$ cat src/rtl/condicionador_entradas.sv
// condicionador_entradas
//   Input conditioning stage in front of the diabetes-detector data-entry FSM.
//   It turns raw slide switches and push keys into clean, single-cycle event
//   strobes in the ADC_CLK_10 domain:
//     - two-flop synchroniser on every raw input,
//     - tick-sampled debounce (a level must be seen on two consecutive ticks),
//     - a small IDLE/HOLD FSM that emits exactly one event per press.
//
// Ports
//   ADC_CLK_10   in   system clock (10 MHz), rising edge
//   reset_n      in   asynchronous active-low reset
//   SW[9:0]      in   raw slide switches, 1 = digit i selected
//   KEY[1:0]     in   raw push keys, active-low (KEY[0]=clear, KEY[1]=next)
//   digit_valid  out  one-cycle pulse, exactly one switch pressed
//   digit[3:0]   out  BCD index of that switch, held between pulses
//   next_pulse   out  one-cycle pulse, next key pressed
//   clear_pulse  out  one-cycle pulse, clear key pressed
//   multi_err    out  one-cycle pulse, more than one switch high at decision
//   sw_stable    out  debounced switch vector (drives LEDR)
module condicionador_entradas #(
  parameter int DEBOUNCE_CYCLES = 8192,
  parameter int CNT_W           = 13
) (
  input  logic        ADC_CLK_10,
  input  logic        reset_n,
  input  logic [9:0]  SW,
  input  logic [1:0]  KEY,
  output logic        digit_valid,
  output logic [3:0]  digit,
  output logic        next_pulse,
  output logic        clear_pulse,
  output logic        multi_err,
  output logic [9:0]  sw_stable
);

  // Keys are active-low, so their idle ("released") level is 1.
  // Bits [11:10] hold KEY, bits [9:0] hold SW.
  localparam logic [11:0] RELEASED = {2'b11, 10'b0};

  typedef enum logic {IDLE, HOLD} state_t;

  logic [11:0]      sync1_q, sync2_q;
  logic [11:0]      samp_q, stable_q, stable_d;
  logic [CNT_W-1:0] cnt_q;
  logic             tick, eval_q;
  state_t           state_q, state_d;

  logic             digitValid_q, digitValid_d;
  logic             nextPulse_q, nextPulse_d;
  logic             clearPulse_q, clearPulse_d;
  logic             multiErr_q, multiErr_d;
  logic [3:0]       digit_q, digit_d;

  logic [9:0]       stSw;
  logic [1:0]       stKey;
  logic [3:0]       swCount;
  logic [3:0]       swIndex;

  assign tick  = (cnt_q == CNT_W'(DEBOUNCE_CYCLES - 1));
  assign stSw  = stable_q[9:0];
  assign stKey = stable_q[11:10];

  // Two-flop synchroniser; resets to released levels so no phantom press
  // is seen right after reset.
  always_ff @(posedge ADC_CLK_10 or negedge reset_n) begin
    if (!reset_n) begin
      sync1_q <= RELEASED;
      sync2_q <= RELEASED;
    end else begin
      sync1_q <= {KEY, SW};
      sync2_q <= sync1_q;
    end
  end

  // Free-running tick counter, and eval follows each tick by one cycle so
  // the FSM always sees the freshly updated stable vector.
  always_ff @(posedge ADC_CLK_10 or negedge reset_n) begin
    if (!reset_n) begin
      cnt_q  <= '0;
      eval_q <= 1'b0;
    end else begin
      cnt_q  <= tick ? '0 : cnt_q + CNT_W'(1);
      eval_q <= tick;
    end
  end

  // A bit becomes stable only when two consecutive tick samples agree;
  // otherwise the previous stable value is kept.
  always_comb begin
    stable_d = stable_q;
    for (int i = 0; i < 12; i++) begin
      if (sync2_q[i] == samp_q[i]) stable_d[i] = sync2_q[i];
    end
  end

  always_ff @(posedge ADC_CLK_10 or negedge reset_n) begin
    if (!reset_n) begin
      samp_q   <= RELEASED;
      stable_q <= RELEASED;
    end else if (tick) begin
      samp_q   <= sync2_q;
      stable_q <= stable_d;
    end
  end

  // Count the stable-high switches and remember the highest index; the
  // index is only used when exactly one switch is high.
  always_comb begin
    swCount = '0;
    swIndex = '0;
    for (int i = 0; i < 10; i++) begin
      if (stSw[i]) begin
        swCount = swCount + 4'd1;
        swIndex = 4'(i);
      end
    end
  end

  // Event decision. IDLE fires at most one prioritised event and moves to
  // HOLD; HOLD waits for everything to be released so a held input never
  // repeats.
  always_comb begin
    state_d      = state_q;
    digitValid_d = 1'b0;
    nextPulse_d  = 1'b0;
    clearPulse_d = 1'b0;
    multiErr_d   = 1'b0;
    digit_d      = digit_q;
    if (eval_q) begin
      case (state_q)
        IDLE: begin
          if (!stKey[0]) begin
            clearPulse_d = 1'b1;
            state_d      = HOLD;
          end else if (!stKey[1]) begin
            nextPulse_d = 1'b1;
            state_d     = HOLD;
          end else if (swCount == 4'd1) begin
            digitValid_d = 1'b1;
            digit_d      = swIndex;
            state_d      = HOLD;
          end else if (swCount > 4'd1) begin
            multiErr_d = 1'b1;
            state_d    = HOLD;
          end
        end
        HOLD: begin
          if (stSw == 10'b0 && stKey == 2'b11) state_d = IDLE;
        end
        default: state_d = IDLE;
      endcase
    end
  end

  always_ff @(posedge ADC_CLK_10 or negedge reset_n) begin
    if (!reset_n) begin
      state_q      <= IDLE;
      digitValid_q <= 1'b0;
      nextPulse_q  <= 1'b0;
      clearPulse_q <= 1'b0;
      multiErr_q   <= 1'b0;
      digit_q      <= 4'd0;
    end else begin
      state_q      <= state_d;
      digitValid_q <= digitValid_d;
      nextPulse_q  <= nextPulse_d;
      clearPulse_q <= clearPulse_d;
      multiErr_q   <= multiErr_d;
      digit_q      <= digit_d;
    end
  end

  assign digit_valid = digitValid_q;
  assign digit       = digit_q;
  assign next_pulse  = nextPulse_q;
  assign clear_pulse = clearPulse_q;
  assign multi_err   = multiErr_q;
  assign sw_stable   = stSw;

endmodule

$ cat config.mk
export PLATFORM = ihp-sg13g2
export DESIGN_NAME = condicionador_entradas
export DESIGN_NICKNAME = d
export VERILOG_FILES = /design/src/rtl/condicionador_entradas.sv
export SDC_FILE = /design/constraint.sdc
export NUM_CORES = 1
export LEC_CHECK = 0
export ABC_CLOCK_PERIOD_IN_PS = 1450
export BUFFER_PORTS_ARGS = -buffer_cell sg13g2_buf_2
export CORE_ASPECT_RATIO = 1.75
export CORE_MARGIN = 25
export CORE_UTILIZATION = 45
export CTS_CLUSTER_SIZE = 5
export DETAILED_ROUTE_END_ITERATION = 10
export PLACE_DENSITY = 0.74
export SLEW_MARGIN = 20
export SYNTH_ARGS = -nofsm -noshare
export SYNTH_HDL_FRONTEND = slang
export SYNTH_SLANG_ARGS = --single-unit
$ cat constraint.sdc
create_clock -name ADC_CLK_10 -period 1.45 [get_ports ADC_CLK_10]
set_input_delay 0.29 -clock ADC_CLK_10 [delete_from_list [all_inputs] [get_ports ADC_CLK_10]]
set_output_delay 0.29 -clock ADC_CLK_10 [all_outputs]
set_load 0.05 [all_outputs]
==> impl_metrics.env <==
export IMPL_synth_yosys_seq_area_share=0.667
export IMPL_maxCapViolations=0
export IMPL_peakVddDrop_mv=8.83
export IMPL_via_count=1873
export IMPL_clockPowerShare=0.463
export IMPL_synth_cell_types=23
export IMPL_power_w=0.00503
export IMPL_synthCells=252
export IMPL_clk_pin_slew_ps=30
export IMPL_seqPwrFrac=0.529
export IMPL_wl_metal3_mm=2.63
export IMPL_p_leak_nw=357
export IMPL_fp_row_count=37
export IMPL_place_area_sq_um=5560
export IMPL_grt_pass1_vias=1818
export IMPL_grt_use_total=0.0457
export IMPL_syn_nets=266
export IMPL_path_class="register to register"
export IMPL_drv_fanout=1
export IMPL_pre_cts_slack_ps=87.8
export IMPL_power_frac_comb=0.009
export IMPL_ctsRootBufferMaster="buf_8"
export IMPL_drt_iter0_drc=119
export IMPL_cts_buffer_depth=2
export IMPL_tap_cells=0
export IMPL_ys_warnings_count=1
export IMPL_cpMaxStageDelayCell="dfrbpq_1"
export IMPL_post_drt_via_cell_ratio=5.76
export IMPL_required_ps=1610
export IMPL_numCtsBuffers=17
export IMPL_grt_antenna_before_repair=0
export IMPL_r2r_slack_ps=80
export IMPL_arrival_ps=1530
export IMPL_drtPass1Iterations=4
export IMPL_p_int_w=0.00433
export IMPL_die_h_um=192
export IMPL_yosysMostFrequentCell="dfrbpq_1"
export IMPL_dieArea_sq_um=25300
export IMPL_synthFlopType="dfrbpq_1"
export IMPL_grtUsagemetal3=0.0530
export IMPL_finalHoldViolations=0
export IMPL_fill_cells=566
export IMPL_ys_seq_elements=71
export IMPL_relSlewSlack=0.898
export IMPL_grt_pass1_wl_mm=12.3
export IMPL_violations="max-fanout violations"
export IMPL_hold_class="input pin to register"
export IMPL_wl_per_cell_um=24.0
export IMPL_ioPinCount=32
export IMPL_clock_sinks=71
export IMPL_yosys_top_cells_count="dfrbpq_1 (71), o21ai_1 (40), inv_1 (23)"
export IMPL_setup_viol=0
export IMPL_cts_hold_fix_buffers=0
export IMPL_end_kind="register"
export IMPL_fmax_mhz=730
export IMPL_busiest_layer="Metal2"
export IMPL_core_area_sq_um=11300
export IMPL_drc=0
export IMPL_overflow=0
export IMPL_place_congestion=0.487
export IMPL_yosysTopAreaCell="dfrbpq_1"
export IMPL_ant_nets=0
export IMPL_synth_top_area_frac=0.667
export IMPL_wl_metal4_um=186
export IMPL_cts_htree_levels=4
export IMPL_start_util=0.462
export IMPL_utilization=0.567
export IMPL_die_x_um=131
export IMPL_insertion_delay_ps=290
export IMPL_cts_tree="done"
export IMPL_diodes=0
export IMPL_dp_hpwl_mm=5.64
export IMPL_syn_avg_cell_area_sq_um=20.7
export IMPL_max_stage_delay_ps=200
export IMPL_switching_share=0.139
export IMPL_fin_skew_ps=6.81
export IMPL_status="finished with violations"
export IMPL_drt_total_wl_mm=7.81
export IMPL_path_cells="nand4_1, nor3_2, nand3_1, or2_2, or2_2, buf_8, o21ai_1, o21ai_1"
export IMPL_grt_start_max_net_pins=17
export IMPL_setup_ws_ps=80.7
export IMPL_area_growth_pct=22.7
export IMPL_port_buffers=31
export IMPL_worst_setup_path_start_kind="register"
export IMPL_tightest_slew_ps=255
export IMPL_cp_max_fo=8
export IMPL_r2r_cells=8
export IMPL_hold_path_cell_count=1
export IMPL_final_cells=325
export IMPL_wl_metal2_mm=4.99
export IMPL_dpl_cell_count=297
export IMPL_final_min_clock_period_ps=1370
export IMPL_slew_violations=0
export IMPL_min_period_over_period=0.944
export IMPL_synthTopCellsByArea="dfrbpq_1 (67%), o21ai_1 (7.0%), xnor2_1 (4.7%), a21oi_1 (3.7%), inv_1 (2.4%)"
export IMPL_metal4_usage=0.000922
export IMPL_p_sw_w=0.000697
export IMPL_synth_cell_area_sq_um=5210
export IMPL_nets=332
export IMPL_grt_metal2_usage=0.141
export IMPL_fin_area_sq_um=6390
export IMPL_p_per_area_nw_per_um2=787
export IMPL_drive_gt1_frac=0.178
-- cells by family (layout without fill, tap and decap cells) --
logic type      count (synthesis)  in the layout  synth area share
simple gates                   52             52            0.0888
buf+inv                        42            115            0.0616
mux                             5              5            0.0174
compound gates                 61             61             0.106
flops                          71             71             0.667
xor+xnor                       21             21            0.0585
-- layer usage --
layer	vias up	share of wire
Metal2	802	0.64
Metal1	1027	-
Metal3	44	0.34
Metal5	-	0
Metal4	0	0.024
-- power by group through the flow --
stage	Clock [W]	Sequential, W	Combinational [W]
global placement	0	0.00268	0.0000425
global route	0.00245	0.00266	0.0000491
floorplan	0	0.00268	0.000000661
CTS	0.00236	0.00266	0.0000450
detailed placement	0	0.00268	0.0000445
finish	0.00233	0.00266	0.0000435
-- final cells by class --
cell class	instances	area, sq um	share of cell area
sequential	71	3480	0.544
multi-input combinational	139	1410	0.221
timing repair buffer	66	579	0.0905
clock inverter	9	49.0	0.00766
inverter	23	125	0.0196
clock buffer	17	749	0.117
-- state kept, by name, summed over array words and instances (netlist names) --
| register | cells |
|---|---|
| samp_q | 12 |
| digit | 4 |
| eval_q | 1 |
| cnt_q | 13 |
| sync1_q | 12 |
| clear_pulse | 1 |
| stable_q | 12 |
| sync2_q | 12 |
| next_pulse | 1 |
| digit_valid | 1 |
| state_q | 1 |
| multi_err | 1 |
-- per-stage QoR --
| stage | hold slack [ps] | setup TNS, ps |
|---|---|---|
| after floorplan | 184 | 0 |
| after global placement | 184 | 0 |
| after detailed placement | 184 | 0 |
| after CTS | 69.5 | 0 |
| after global routing | 57.1 | -1.68 |
| final | 85.4 | 0 |
-- critical path, delay by kind of cell (launching register included) --
kind	cells	cell delay (ps)
simple gates	5	720
compound gates	2	210
flops	1	200
buf+inv	1	110
-- layout by cell type, fill, tap and decap left out, drive strengths merged --
cell type  count
xnor2         17
xor2           4
inv           32
mux2           5
nor2b          3
nand2         16
nand3          3
a21oi         21
and2           2
o21ai         40
nor4           1
buf           83
dfrbpq        71
nand4          3
or3            2
nor2           9
or2            6
nor3           7
-- what timing repair did --
action	4_1_cts	5_1_grt
endpoints found under the setup margin	0	9
setup buffers	0	2
gates resized for setup	0	2
-- worst paths after layout --
kind                       startpoint          end
max                          cnt_q[3]  stable_q[4]
min                             SW[2]   sync1_q[2]
max reg2reg                  cnt_q[3]  stable_q[4]
min reg2reg                sync1_q[9]   sync2_q[9]
max in group asynchronous     reset_n     digit[2]
min in group asynchronous     reset_n   next_pulse
Note: power is estimated with default switching activity, not from simulation.
